==> config.mk <==
export PLATFORM = asap7
export DESIGN_NAME = ram_arbiter
export DESIGN_NICKNAME = d
export VERILOG_FILES = /design/src/rtl/ram_pkg.sv /design/src/rtl/rd_tag_pipe.sv /design/src/rtl/ram_arbiter.sv
export SDC_FILE = /design/constraint.sdc
export NUM_CORES = 1
export LEC_CHECK = 0
export ABC_AREA = 1
export BUFFER_PORTS_ARGS = -buffer_cell BUFx2_ASAP7_75t_R
export CORE_MARGIN = 1.5
export CORE_UTILIZATION = 35
export CORNER = BC
export DETAILED_ROUTE_END_ITERATION = 10
export PLACE_DENSITY = 0.79
export REMOVE_ABC_BUFFERS = 1
export SETUP_SLACK_MARGIN = 30.0
export SKIP_CTS_REPAIR_TIMING = 1
export SLEW_MARGIN = 20
export SYNTH_ARGS = -nofsm -noshare
export SYNTH_HDL_FRONTEND = slang
export SYNTH_SLANG_ARGS = --single-unit
==> constraint.sdc <==
# times in ps, capacitances in fF
create_clock -name clk -period 150 [get_ports clk]
set_input_delay 30 -clock clk [delete_from_list [all_inputs] [get_ports clk]]
set_output_delay 30 -clock clk [all_outputs]
set_load 5 [all_outputs]
==> src/rtl/ram_pkg.sv <==
// Shared types for the two-requester RAM arbiter.
package ram_pkg;

    localparam int NUM_REQ = 2;

    // Arbiter FSM states.
    typedef enum logic {
        INIT  = 1'b0,
        SERVE = 1'b1
    } arb_state_t;

    // Requester identifier (0 or 1).
    typedef logic req_id_t;

endpackage

==> src/rtl/rd_tag_pipe.sv <==
// Read tag shift register: carries {valid, requester id} for each read from
// its grant cycle to the cycle its RAM data appears, RD_LATENCY stages deep.
import ram_pkg::*;

module rd_tag_pipe #(
    parameter int RD_LATENCY = 2
) (
    input  logic    clk,
    input  logic    rst,
    input  logic    i_valid,
    input  req_id_t i_id,
    output logic    o_valid,
    output req_id_t o_id
);

    logic [RD_LATENCY-1:0] r_valid;
    req_id_t               r_id [RD_LATENCY];

    // Advance every tag one stage per cycle; reset drops all in-flight reads.
    always_ff @(posedge clk) begin
        if (!rst) begin
            r_valid <= '0;
            for (int i = 0; i < RD_LATENCY; i++) begin
                r_id[i] <= '0;
            end
        end else begin
            r_valid[0] <= i_valid;
            r_id[0]    <= i_id;
            for (int i = 1; i < RD_LATENCY; i++) begin
                r_valid[i] <= r_valid[i-1];
                r_id[i]    <= r_id[i-1];
            end
        end
    end

    assign o_valid = r_valid[RD_LATENCY-1];
    assign o_id    = r_id[RD_LATENCY-1];

endmodule

==> src/rtl/ram_arbiter.sv <==
// Round-robin arbiter giving two requesters access to one single-port RAM.
// Build macro RAM_ARBITER_INIT_EN: when defined, the RAM is swept to zero
// (one word per cycle) after every reset before requests are accepted.
//
// state | meaning
// INIT  | zero-fill sweep in progress, no grants, busy high
// SERVE | arbitrating requests, one grant per cycle at most
import ram_pkg::*;

module ram_arbiter #(
    parameter int MEM_WIDTH  = 16,
    parameter int MEM_DEPTH  = 1024,
    parameter int ADDR_SIZE  = 10,
    parameter int RD_LATENCY = 2
) (
    input  logic                     clk,
    input  logic                     rst,
    input  logic [1:0]               req,
    input  logic [1:0]               we,
    input  logic [2*ADDR_SIZE-1:0]   addr,
    input  logic [2*MEM_WIDTH-1:0]   wdata,
    output logic [1:0]               gnt,
    output logic [1:0]               rvalid,
    output logic [MEM_WIDTH-1:0]     rdata,
    output logic                     busy,
    output logic [MEM_WIDTH-1:0]     ram_din,
    output logic [ADDR_SIZE-1:0]     ram_addr,
    output logic                     ram_wr_en,
    output logic                     ram_rd_en,
    output logic                     ram_blk_select,
    output logic                     ram_addr_en,
    output logic                     ram_dout_en,
    input  logic [MEM_WIDTH-1:0]     ram_dout
);

    arb_state_t             w_state;
    logic                   w_init_wr;
    logic [ADDR_SIZE-1:0]   w_init_addr;
    logic [1:0]             w_gnt;
    logic                   w_any;
    req_id_t                w_gnt_id;
    req_id_t                r_last;
    logic                   w_tag_valid;
    req_id_t                w_tag_id;

`ifdef RAM_ARBITER_INIT_EN
    localparam logic [ADDR_SIZE-1:0] LAST_ADDR = ADDR_SIZE'(MEM_DEPTH - 1);

    arb_state_t             r_state;
    logic [ADDR_SIZE-1:0]   r_init_cnt;

    // Sweep counter walks 0..MEM_DEPTH-1, then hands over to SERVE.
    always_ff @(posedge clk) begin
        if (!rst) begin
            r_state    <= INIT;
            r_init_cnt <= '0;
        end else if (r_state == INIT) begin
            r_init_cnt <= r_init_cnt + ADDR_SIZE'(1);
            if (r_init_cnt == LAST_ADDR) begin
                r_state <= SERVE;
            end
        end
    end

    assign w_state     = r_state;
    assign w_init_wr   = rst && (r_state == INIT);
    assign w_init_addr = r_init_cnt;
`else
    assign w_state     = SERVE;
    assign w_init_wr   = 1'b0;
    assign w_init_addr = '0;
`endif

    assign busy = (w_state == INIT);

    // Round-robin pick: on a tie the requester not granted last wins.
    always_comb begin
        w_gnt = 2'b00;
        if (rst && (w_state == SERVE)) begin
            if (req == 2'b11) begin
                w_gnt = r_last ? 2'b01 : 2'b10;
            end else begin
                w_gnt = req;
            end
        end
    end

    assign gnt      = w_gnt;
    assign w_any    = |w_gnt;
    assign w_gnt_id = w_gnt[1];

    // Remember the last winner; reset points at requester 1 so 0 wins the first tie.
    always_ff @(posedge clk) begin
        if (!rst) begin
            r_last <= 1'b1;
        end else if (w_any) begin
            r_last <= w_gnt_id;
        end
    end

    // RAM command mux: sweep write during INIT, granted slice during SERVE.
    always_comb begin
        ram_blk_select = 1'b0;
        ram_wr_en      = 1'b0;
        ram_rd_en      = 1'b0;
        ram_addr       = w_gnt_id ? addr[2*ADDR_SIZE-1:ADDR_SIZE] : addr[ADDR_SIZE-1:0];
        ram_din        = w_gnt_id ? wdata[2*MEM_WIDTH-1:MEM_WIDTH] : wdata[MEM_WIDTH-1:0];
        if (w_init_wr) begin
            ram_blk_select = 1'b1;
            ram_wr_en      = 1'b1;
            ram_addr       = w_init_addr;
            ram_din        = '0;
        end else if (w_any) begin
            ram_blk_select = 1'b1;
            ram_wr_en      = we[w_gnt_id];
            ram_rd_en      = ~we[w_gnt_id];
        end
    end

    assign ram_addr_en = 1'b1;
    assign ram_dout_en = 1'b1;

    rd_tag_pipe #(
        .RD_LATENCY (RD_LATENCY)
    ) u_rd_tag_pipe (
        .clk     (clk),
        .rst     (rst),
        .i_valid (w_any & ~we[w_gnt_id]),
        .i_id    (w_gnt_id),
        .o_valid (w_tag_valid),
        .o_id    (w_tag_id)
    );

    // Tags still in the pipe during reset are masked until the clearing edge.
    assign rvalid = (rst && w_tag_valid) ? (w_tag_id ? 2'b10 : 2'b01) : 2'b00;
    assign rdata  = ram_dout;

endmodule

# Word level (Yosys, flattened, before mapping)
# Memory sizes are Yosys's and may differ from the RTL's.
# Index checks and enable logic that the tools add are counted.
[totals] out_inout_bits=52 n_memories=1 ram_bits=2 elab_cells=27 in_bits=74 ff_bits=3
[mem_list] name="u_rd_tag_pipe.r_id" words=2 word_bits=1 rd=2 rd_ports_with_merged_regs=0 write_ports=2 line_no="rd_tag_pipe.sv:17" text="req_id_t r_id [RD_LATENCY];"
[op_classes] bitwise=4 magnitude_cmp=1 n_eq_ne=1 n_reduce_logical=2 n_mux=16
[op_table] op="2-to-1 mux 16 bit" n=1
[op_table] op="2-to-1 mux 10 bit" n=1
[op_table] op="2-to-1 mux 2 bit" n=5
[op_table] op="2-to-1 mux 1 bit" n=9
[op_table] op="equality test 2 bit (second input constant)" n=1
[op_table] op="< comparator 1 x 2 -> 1 bit (second input constant)" n=1
[op_table] op="OR 1 bit" n=2
[op_table] op="OR reduction 2 bit" n=1
[op_table] op="AND 1 bit" n=1
[op_table] op="logical AND 1 bit" n=1
[op_table] op="inverter 1 bit" n=1

# Depth between registers and ports, before layout
# Gate-level depths: netlist of the first run.
[depth] ltp_word=7 depth_mapped=6 depth_no_buf=5

# By module
# A second synthesis of the first run with hierarchy kept.
[unflattened] cells_unflattened=144 hier_area_um2=14.930
[modules_own_cells] mod="ram_arbiter" seq_area_each_um2=0.292 cells_per_inst=133 n_inst=1 area_per_inst_um2=13.137
[modules_own_cells] mod="rd_tag_pipe" seq_area_each_um2=1.166 cells_per_inst=11 n_inst=1 area_per_inst_um2=1.793

# Least setup slack after synthesis of the first run
# OpenSTA, ideal clock, no wires.
[synth_timing] path_type="register to output" from="register r_last" to="output port ram_addr[5]" path_stages_with_launch=6 slack_ps=-12.7 path_buffers=1 required_time_ps=120.0 arrival_time_ps=132.7 path_cell_list="DFFHQNx1 > NOR2x2 > NOR2x2 > BUFx12f > NAND2x2 > NAND2x2"
[synth_between] elab_chain_len=4
[synth_lines] item="start: declaration" line_no="ram_arbiter.sv:42" text="req_id_t r_last;"
[synth_lines] item="start signal: assignment" line_no="ram_arbiter.sv:97" text="r_last <= w_gnt_id;"
[synth_lines] item="2-to-1 mux 2 bit" line_no="ram_arbiter.sv:81" text="w_gnt = r_last ? 2'b01 : 2'b10;"
[synth_lines] item="2-to-1 mux 2 bit" line_no="ram_arbiter.sv:80" text="if (req == 2'b11) begin"
[synth_lines] item="2-to-1 mux 2 bit" line_no="ram_arbiter.sv:79" text="if (rst && (w_state == SERVE)) begin"
[synth_lines] item="2-to-1 mux 10 bit" line_no="ram_arbiter.sv:106" text="ram_addr = w_gnt_id ? addr[2*ADDR_SIZE-1:ADDR_SIZE] : addr[ADDR_SIZE-1:0];"
[synth_lines] item="end: declaration" line_no="ram_arbiter.sv:27" text="output logic [ADDR_SIZE-1:0] ram_addr,"
# Every way passes these cells.

# Worst setup path after layout of the first run
[layout_timing] from="register r_last" to="output port ram_din[15]"
[layout_between] elab_chain_len=4
[layout_lines] item="2-to-1 mux 2 bit" line_no="ram_arbiter.sv:81"
[layout_lines] item="2-to-1 mux 2 bit" line_no="ram_arbiter.sv:80"
[layout_lines] item="2-to-1 mux 2 bit" line_no="ram_arbiter.sv:79"
[layout_lines] item="2-to-1 mux 16 bit" line_no="ram_arbiter.sv:107" text="ram_din = w_gnt_id ? wdata[2*MEM_WIDTH-1:MEM_WIDTH] : wdata[MEM_WIDTH-1:0];"
[layout_lines] item="end: declaration" line_no="ram_arbiter.sv:26" text="output logic [MEM_WIDTH-1:0] ram_din,"
# Every way passes these cells.

==> metrics.txt, run 1 <==
Critical Path RT 120 ps; Core Region 46.3 um^2; drt pass-1 iters 2; commonest non-fill, non-tap cells in the layout BUFx2, NAND2x2, OAI21x1, BUFx3, NAND2x1; critical path class register to output port; Crit. End Element output port; setup ws final -45.3 ps; f_max 5120 MHz; Netlist cell types 19; # diodes 0; final total power 369 uW; Mapped Area 16.6 um^2; Root Buffer BUFx2; DRC 0; drt wl/cell 1.75 um; Die Area 97.7 um^2; P&R area growth vs syn 54.9%; Post-DP HPWL 416 um; largest area contributor in the netlist NAND2x2; largest net degree at the start of global routing 30; CTS tree done; cells after synthesis 143; share of layout cells above drive strength 1 70.3%; CP max stage cell DFFHQNx1; Seq/Total Area, Yosys 8.80%; Worst path max stage delay 43 ps; Tot GR Track Use 5.62%; Slew @ Worst Pin 50.6 ps; DR vias 1487; GPL Wtd Cong 0.533; Post-Syn Area per Cell 0.116 um^2; sequential cell area 1.46 um^2; synth warn 1; Lkg Pwr 0.0175 uW; starting DRC count in detailed routing 20; grt total ovfl 0; TritonCTS Buffers 3; final WL 488 um; io pins 126; Fin Hold WS 32.1 ps; H-tree depth 1; M3 WL 183 um; die height 9.88 um; first-pass GRT wire length 707 um; status complete, but fails checks; Via-to-Cell Ratio 5.33; clk slew on worst S/H paths 9 ps; sequence of cells on the critical path NOR2x2 > NOR2x2 > BUFx6f > NAND2x1 > NAND2x1 > BUFx2; Place WS -22.4 ps; asr flop ratio synth 0%; std cell rows 25; crit path DAT 165 ps; worst-path maximum fanout 10; #FFs+latches synth 5; Setup TNS Final -1185 ps; vias in the first global route 1545; number of I/O port buffers 90; WL M4 91 um; die width 9.88 um; failing checks negative setup slack; Startpoint Class register; fillers 256; clk sink count 5; relative slew slack 84.2%; Final period util 130%; pwr/cell area 14400 nW/um^2; RSZ-0062 raised after global routing yes; Nets 304; pins over their slew limit 0; Max IR drop VDD 0.00321 V; min Tclk post-route 195 ps; final hold vios 0; post-synth top area share 34.3%; Hold Path Depth 1; commonest non-fill, non-tap cell in the layout BUFx2; worst hold path type register to register; Final setup viols 30; WL M2 135 um; R2R cell count 5; Max Clock Skew 0.532 ps; Synth area leaders NAND2x2, OAI21x1, BUFx2, DFFHQNx1, NAND2x1; multi-input logic area 12.1 um^2; top_reg_cell synth DFFHQNx1; CTS max path bufs 2; Final ANT Viol Nets 0; post-layout util 55.5%; MaxCap Viol Count 0; clock insertion delay at the later pin of the skew report 26 ps; Initial Utilization 35.8%
## power breakdown
group / internal [uW] / leakage (uW) / switching [uW]
clock: 34.9 / 0.000174 / 20.3
sequential: 53.6 / 0.000788 / 1.59
combinational: 113 / 0.0165 / 146
total: 202 / 0.0175 / 168
## cells by family (layout without fill, tap and decap cells)
kind of cell,count (synthesis),in the layout,share of synthesized area [%]
other,2,3,0.528
buffers and inverters,38,123,18.0
AOI/OAI and AO/OA,34,34,23.6
and+or+nand+nor,64,64,49.1
DFF,5,5,8.80
## registers in the layout, summed over array words and instances (netlist names)
name,cells
u_rd_tag_pipe.r_valid,2
r_last,1
u_rd_tag_pipe.r_id,2
## metrics by stage
step	std cells	area [um^2]
after floorplan	116	14.1
after global placement	273	23.8
after detailed placement	273	23.8
after CTS	277	24.1
after global routing	279	25.7
final	279	25.7
## worst max-delay path, delay by kind of cell (launching register included)
kind | cells | cell delay [ps]
buffers and inverters | 2 | 42
flip-flops | 1 | 43
AND/OR/NAND/NOR | 4 | 49
## area by class of cell
class | instances | share of cell area (%)
Multi-Input combinational cell | 98 | 47.0
Timing Repair Buffer | 109 | 38.0
Sequential cell | 5 | 5.68
Tap cell | 50 | 5.68
Inverter | 10 | 2.04
Clock buffer | 4 | 1.14
Tie cell | 3 | 0.511
## Yosys cell counts (2+ instances only)
master and n:
NAND2x2 39, OAI21x1 28, BUFx2 23, NAND2x1 16, INVx1 8, DFFHQNx1 5
AOI21x1 3, NOR2x1 3, AND3x1 2, AO21x1 2, BUFx12f 2, BUFx3 2
INVx2 2, NAND3x1 2, NOR2x2 2
## layer usage
metal	track usage [%]	vias up	share of wire, %
M1	-	596	-
M2	8.95	677	28
M3	8.37	126	38
M4	6.04	60	19
M5	3.62	24	12
M6	2.43	4	3.9
M7	0	-	0
## final timing paths
check | start | end | slack (ps)
worst max-delay path | r_last | ram_din[15] | -45
worst min-delay path | u_rd_tag_pipe.r_id[0][0] | u_rd_tag_pipe.r_id[0][1] | 32
worst max register to register | r_last | u_rd_tag_pipe.r_valid[0] | 20
worst min register to register | u_rd_tag_pipe.r_id[0][0] | u_rd_tag_pipe.r_id[0][1] | 32
No activity file was read; power rests on OpenSTA's default activity.
==> run 2: changes to the inputs <==
--- a/config.mk
+++ b/config.mk
@@ -7,11 +7,13 @@
 export LEC_CHECK = 0
 export ABC_AREA = 1
 export BUFFER_PORTS_ARGS = -buffer_cell BUFx2_ASAP7_75t_R
+export CELL_PAD_IN_SITES_DETAIL_PLACEMENT = 1
+export CELL_PAD_IN_SITES_GLOBAL_PLACEMENT = 1
 export CORE_MARGIN = 1.5
-export CORE_UTILIZATION = 35
+export CORE_UTILIZATION = 23
 export CORNER = BC
 export DETAILED_ROUTE_END_ITERATION = 10
-export PLACE_DENSITY = 0.79
+export PLACE_DENSITY_LB_ADDON = 0.1
 export REMOVE_ABC_BUFFERS = 1
 export SETUP_SLACK_MARGIN = 30.0
 export SKIP_CTS_REPAIR_TIMING = 1
==> metrics.txt, run 2 (same netlist as run 1, synthesis figures left out) <==
post-placement cell count 286; Startpoint Class register; sequence of cells on the critical path NOR2x2 > NOR2x2 > BUFx12f > NAND2x1 > NAND2x1 > BUFx3; DRC 0; Slew @ Worst Pin 28.7 ps; Final ANT Viol Nets 0; clk sink count 5; Core Region 68.2 um^2; Fin Hold WS 32.4 ps; Tot GR Track Use 5.03%; # diodes 0; share of layout cells above drive strength 1 70.9%; clock insertion delay at the later pin of the skew report 26 ps; Hold Startpoint u_rd_tag_pipe.r_id[0][0]; largest net degree at the start of global routing 30; drt wl/cell 1.98 um; clk slew on worst S/H paths 10 ps; final WL 587 um; std cell rows 30; Final period util 130%; Via-to-Cell Ratio 5.12; CTS tree done; DR vias 1521; drt pass-1 iters 2; Root Buffer BUFx2; sequential cell area 1.46 um^2; first-pass GRT wire length 853 um; biggest regs u_rd_tag_pipe.r_id (2), u_rd_tag_pipe.r_valid (2), r_last (1); pwr/cell area 14400 nW/um^2; Crit. End Element output port; Place WS -23.5 ps; pins over their slew limit 0; Nets 312; CP max stage cell DFFHQNx1; starting DRC count in detailed routing 2; Max Clock Skew 0.873 ps; RSZ-0062 raised after global routing yes; Final setup viols 30; critical path class register to output port; Lkg Pwr 0.0197 uW; worst hold path type register to register; CTS max path bufs 2; MaxCap Viol Count 0; number of I/O port buffers 90; failing checks negative setup slack; die height 11.5 um; Initial Utilization 24.3%; P&R area growth vs syn 68.4%; H-tree depth 1; R2R Path Start r_last; Critical Path RT 120 ps; status complete, but fails checks; commonest non-fill, non-tap cell in the layout BUFx2; multi-input logic area 12.1 um^2; relative slew slack 91.0%; io pins 126; min Tclk post-route 195 ps; worst-path maximum fanout 12; fillers 470; die width 11.5 um; GPL Wtd Cong 0.523; crit path DAT 165 ps; vias in the first global route 1725; TritonCTS Buffers 3; final hold vios 0; critical path launch point r_last; Post-DP HPWL 495 um; post-layout util 40.9%; Finished Layout Cells 297; grt total ovfl 0; Die Area 132 um^2; Worst path max stage delay 44 ps; setup ws final -44.8 ps; f_max 5130 MHz; commonest non-fill, non-tap cells in the layout BUFx2, NAND2x2, BUFx3, OAI21x1, BUFx6f; Max IR drop VDD 0.00344 V
## run 2: changes by cell type in the layout (fill, tap and decap cells not counted), sizes merged
cell	before	now
BUF	113	121
## run 2: worst paths after layout
kind | end | slack (ps) | cells after the start
max | ram_addr[2] | -45 | 6
min reg2reg | u_rd_tag_pipe.r_id[0][1] | 32 | 1
max reg2reg | u_rd_tag_pipe.r_valid[0] | 16 | 6
min | u_rd_tag_pipe.r_id[0][1] | 32 | 1
## run 2: per-layer routing
metal  vias to the layer above  track usage, %  share of wire (%)  wire, um
M6                           2            1.03                2.0        12
M5                          14            2.74                 12        70
M4                          71            5.17                 16        95
M7                           -               0                  0         0
M2                         707            8.03                 28       166
M1                         612               -                  -         -
M3                         115            8.62                 41       241
## run 2: power breakdown
part	switching (uW)	internal, uW	total (uW)	leakage (uW)
logic	153	137	289	0.0187
registers	1.67	53.5	55.1	0.000788
clock network	22.1	35.0	57.0	0.000174
## run 2: area by class of cell
type / instances / share of cell area (%)
Tap cell: 60 / 6.27
Sequential cell: 5 / 5.22
Timing Repair Buffer: 117 / 41.9
Tie cell: 3 / 0.470
Clock buffer: 4 / 1.04
Inverter: 10 / 1.88
Multi-Input combinational cell: 98 / 43.2
## run 2: metrics by stage
step	area, um^2	power, uW	TNS (ps)
4_1_cts	24.9	357	-1315
6_report	27.9	402	-1218
5_1_grt	27.9	416	-1433
3_3_place_gp	24.6	298	-568
2_1_floorplan	14.1	198	-3297
3_5_place_dp	24.6	301	-617
## run 2: critical path: cells and delay by family (launching register included)
family	cells	cell delay, ps
DFF	1	44
buffers and inverters	2	38
and+or+nand+nor	4	51
==> run 3: changes to the inputs <==
--- a/config.mk
+++ b/config.mk
@@ -10,7 +10,7 @@
 export CELL_PAD_IN_SITES_DETAIL_PLACEMENT = 1
 export CELL_PAD_IN_SITES_GLOBAL_PLACEMENT = 1
 export CORE_MARGIN = 1.5
-export CORE_UTILIZATION = 23
+export CORE_UTILIZATION = 22
 export CORNER = BC
 export DETAILED_ROUTE_END_ITERATION = 10
 export PLACE_DENSITY_LB_ADDON = 0.1
@@ -20,4 +20,6 @@
 export SLEW_MARGIN = 20
 export SYNTH_ARGS = -nofsm -noshare
 export SYNTH_HDL_FRONTEND = slang
+export SYNTH_HIERARCHICAL = 1
+export SYNTH_MINIMUM_KEEP_SIZE = 0
 export SYNTH_SLANG_ARGS = --single-unit
==> metrics.txt, run 3 <==
Synth area leaders AOI21x1, INVx1, DFFHQNx1, BUFx2, BUFx12f; relative slew slack 89.5%; critical path class register to output port; biggest regs u_rd_tag_pipe/r_id (2), u_rd_tag_pipe/r_valid (2), r_last (1); Clock Power Share 16.3%; grt total ovfl 0; share of layout cells above drive strength 1 54.2%; clock insertion delay at the later pin of the skew report 26 ps; Flop pwr share 16.1%; clk sink count 5; Sw Ratio 45.5%; pins over their slew limit 0; H-tree depth 1; dominant cell by count in the synthesized netlist AOI21x1; min Tclk post-route 196 ps; drt wl/cell 1.80 um; Adder-Cell Fraction of Synth Area 0%; Lkg Pwr 0.0122 uW; final WL 518 um; simple-gate share of the synthesized area 10.5%; Die Area 126 um^2; vias in the first global route 1633; combinational cell fraction of total power 67.6%; TritonCTS Buffers 3; Final setup viols 29; Startpoint Class register; Initial Utilization 22.5%; Slew @ Worst Pin 33.5 ps; cells after synthesis 144; largest net degree at the start of global routing 29; MaxCap Viol Count 0; commonest non-fill, non-tap cell in the layout BUFx2; die width 11.2 um; crit path DAT 166 ps; RSZ-0062 raised after global routing yes; P&R area growth vs syn 53.1%; pwr/cell area 14800 nW/um^2; Nets 302; std cell rows 30; Post-DP HPWL 462 um; asr flop ratio synth 0%; final hold vios 0; Tot GR Track Use 4.87%; WL M4 72 um; GPL Wtd Cong 0.524; status complete, but fails checks; # diodes 0; drt pass-1 iters 2; f_max 5110 MHz; XOR/XNOR share of the synthesized area 0%; Int Pwr 184 uW; synth warn 33; setup ws final -45.5 ps; failing checks negative setup slack; commonest non-fill, non-tap cells in the layout BUFx2, AOI21x1, BUFx3, INVx1, BUFx6f; Final ANT Viol Nets 0; io pins 126; Synth top cells by count AOI21x1, INVx1, BUFx2; post-layout util 34.4%; DRC 0; Via-to-Cell Ratio 5.12; Sw Pwr 154 uW; die height 11.2 um; Core Region 66.5 um^2; CTS tree done; WL M2 138 um; final total power 339 uW; Place WS -20.0 ps; largest area contributor in the netlist AOI21x1; first-pass GRT wire length 767 um; CTS max path bufs 2; DR vias 1469; #FFs+latches synth 5; Crit. End Element output port; Final period util 130%; Max IR drop VDD 0.00201 V; largest family of logic cells by synthesized area compound AO/OA/AOI/OAI gates; Mapped Area 14.9 um^2; Max Clock Skew 0.685 ps; clk slew on worst S/H paths 9 ps; top_reg_cell synth DFFHQNx1; Critical Path RT 120 ps; post-synth top area share 42.2%; worst hold path type input pin to register; M3 WL 212 um; Compound-Gate Fraction of Synth Area 46.0%; starting DRC count in detailed routing 18; Root Buffer BUFx2; worst-path maximum fanout 8; Fin Hold WS 30.2 ps; number of I/O port buffers 90; Seq/Total Area, Yosys 9.77%; Netlist cell types 22; Post-Syn Area per Cell 0.104 um^2
-- run 3: cell count changes in the layout (fill, tap and decap cells not counted), moves of 2 or more --
cell,delta
AOI21x1,+51
NOR2x1,-2
NAND2x1,-15
BUFx6f,-15
BUFx3,+10
NAND2x2,-36
INVx2,-2
BUFx2,-2
INVx1,+28
OAI21x1,-25
BUFx12f,-6
-- run 3: final cells by class --
class,instances,area (um^2)
clock buffer,4,0.292
fill,476,43.6
inverter,38,1.82
multi-input combinational,72,8.63
sequential,5,1.46
tap,60,1.75
tie,3,0.131
timing repair buffer,104,8.68
timing repair inverter,1,0.102
-- run 3: cells by family after synthesis --
| logic type | Yosys count |
|---|---|
| compound gates | 59 |
| buf+inv | 65 |
| flops | 5 |
| other cells | 2 |
| simple gates | 13 |
-- run 3: worst paths after layout --
| check | slack (ps) | depth (start not counted) | from | endpoint |
|---|---|---|---|---|
| worst max-delay path | -46 | 6 | r_last | ram_addr[9] |
| worst min-delay path | 30 | 3 | rst | u_rd_tag_pipe/r_valid[0] |
| worst max register to register | 2 | 7 | r_last | u_rd_tag_pipe/r_valid[0] |
| worst min register to register | 37 | 1 | u_rd_tag_pipe/r_id[0][0] | u_rd_tag_pipe/r_id[0][1] |
-- run 3: metal layers --
layer | vias to the layer above | GRT usage (%) | share of wire, %
M2 | 669 | 6.92 | 27
M7 | - | 0 | 0
M3 | 108 | 8.85 | 41
M5 | 18 | 3.92 | 15
M1 | 590 | - | -
M6 | 2 | 1.53 | 3.1
M4 | 82 | 3.79 | 14
-- run 3: critical path, stage by stage (launching register included) --
cell and delay [ps]:
DFFHQNx1 42, INVx2 11, NAND2x2 15, BUFx3 25
AOI21x1 12, AOI21x1 10, BUFx2 21
-- run 3: through the flow --
stage / cell area [um^2] / instances / setup TNS (ps)
4_1_cts: 21.7 / 284 / -1410
3_5_place_dp: 21.4 / 280 / -520
2_1_floorplan: 11.8 / 118 / -1777
3_3_place_gp: 21.4 / 280 / -480
5_1_grt: 22.9 / 287 / -1422
6_report: 22.9 / 287 / -1239
-- run 3: power groups by stage --
stage                     Combinational, uW  Sequential [uW]  Clock (uW)
after detailed placement                214             55.6           0
after global placement                  212             55.7           0
after CTS                               214             54.5        56.6
after floorplan                         123             55.8           0
after global routing                    240             54.5        58.4
final                                   229             54.5        55.2
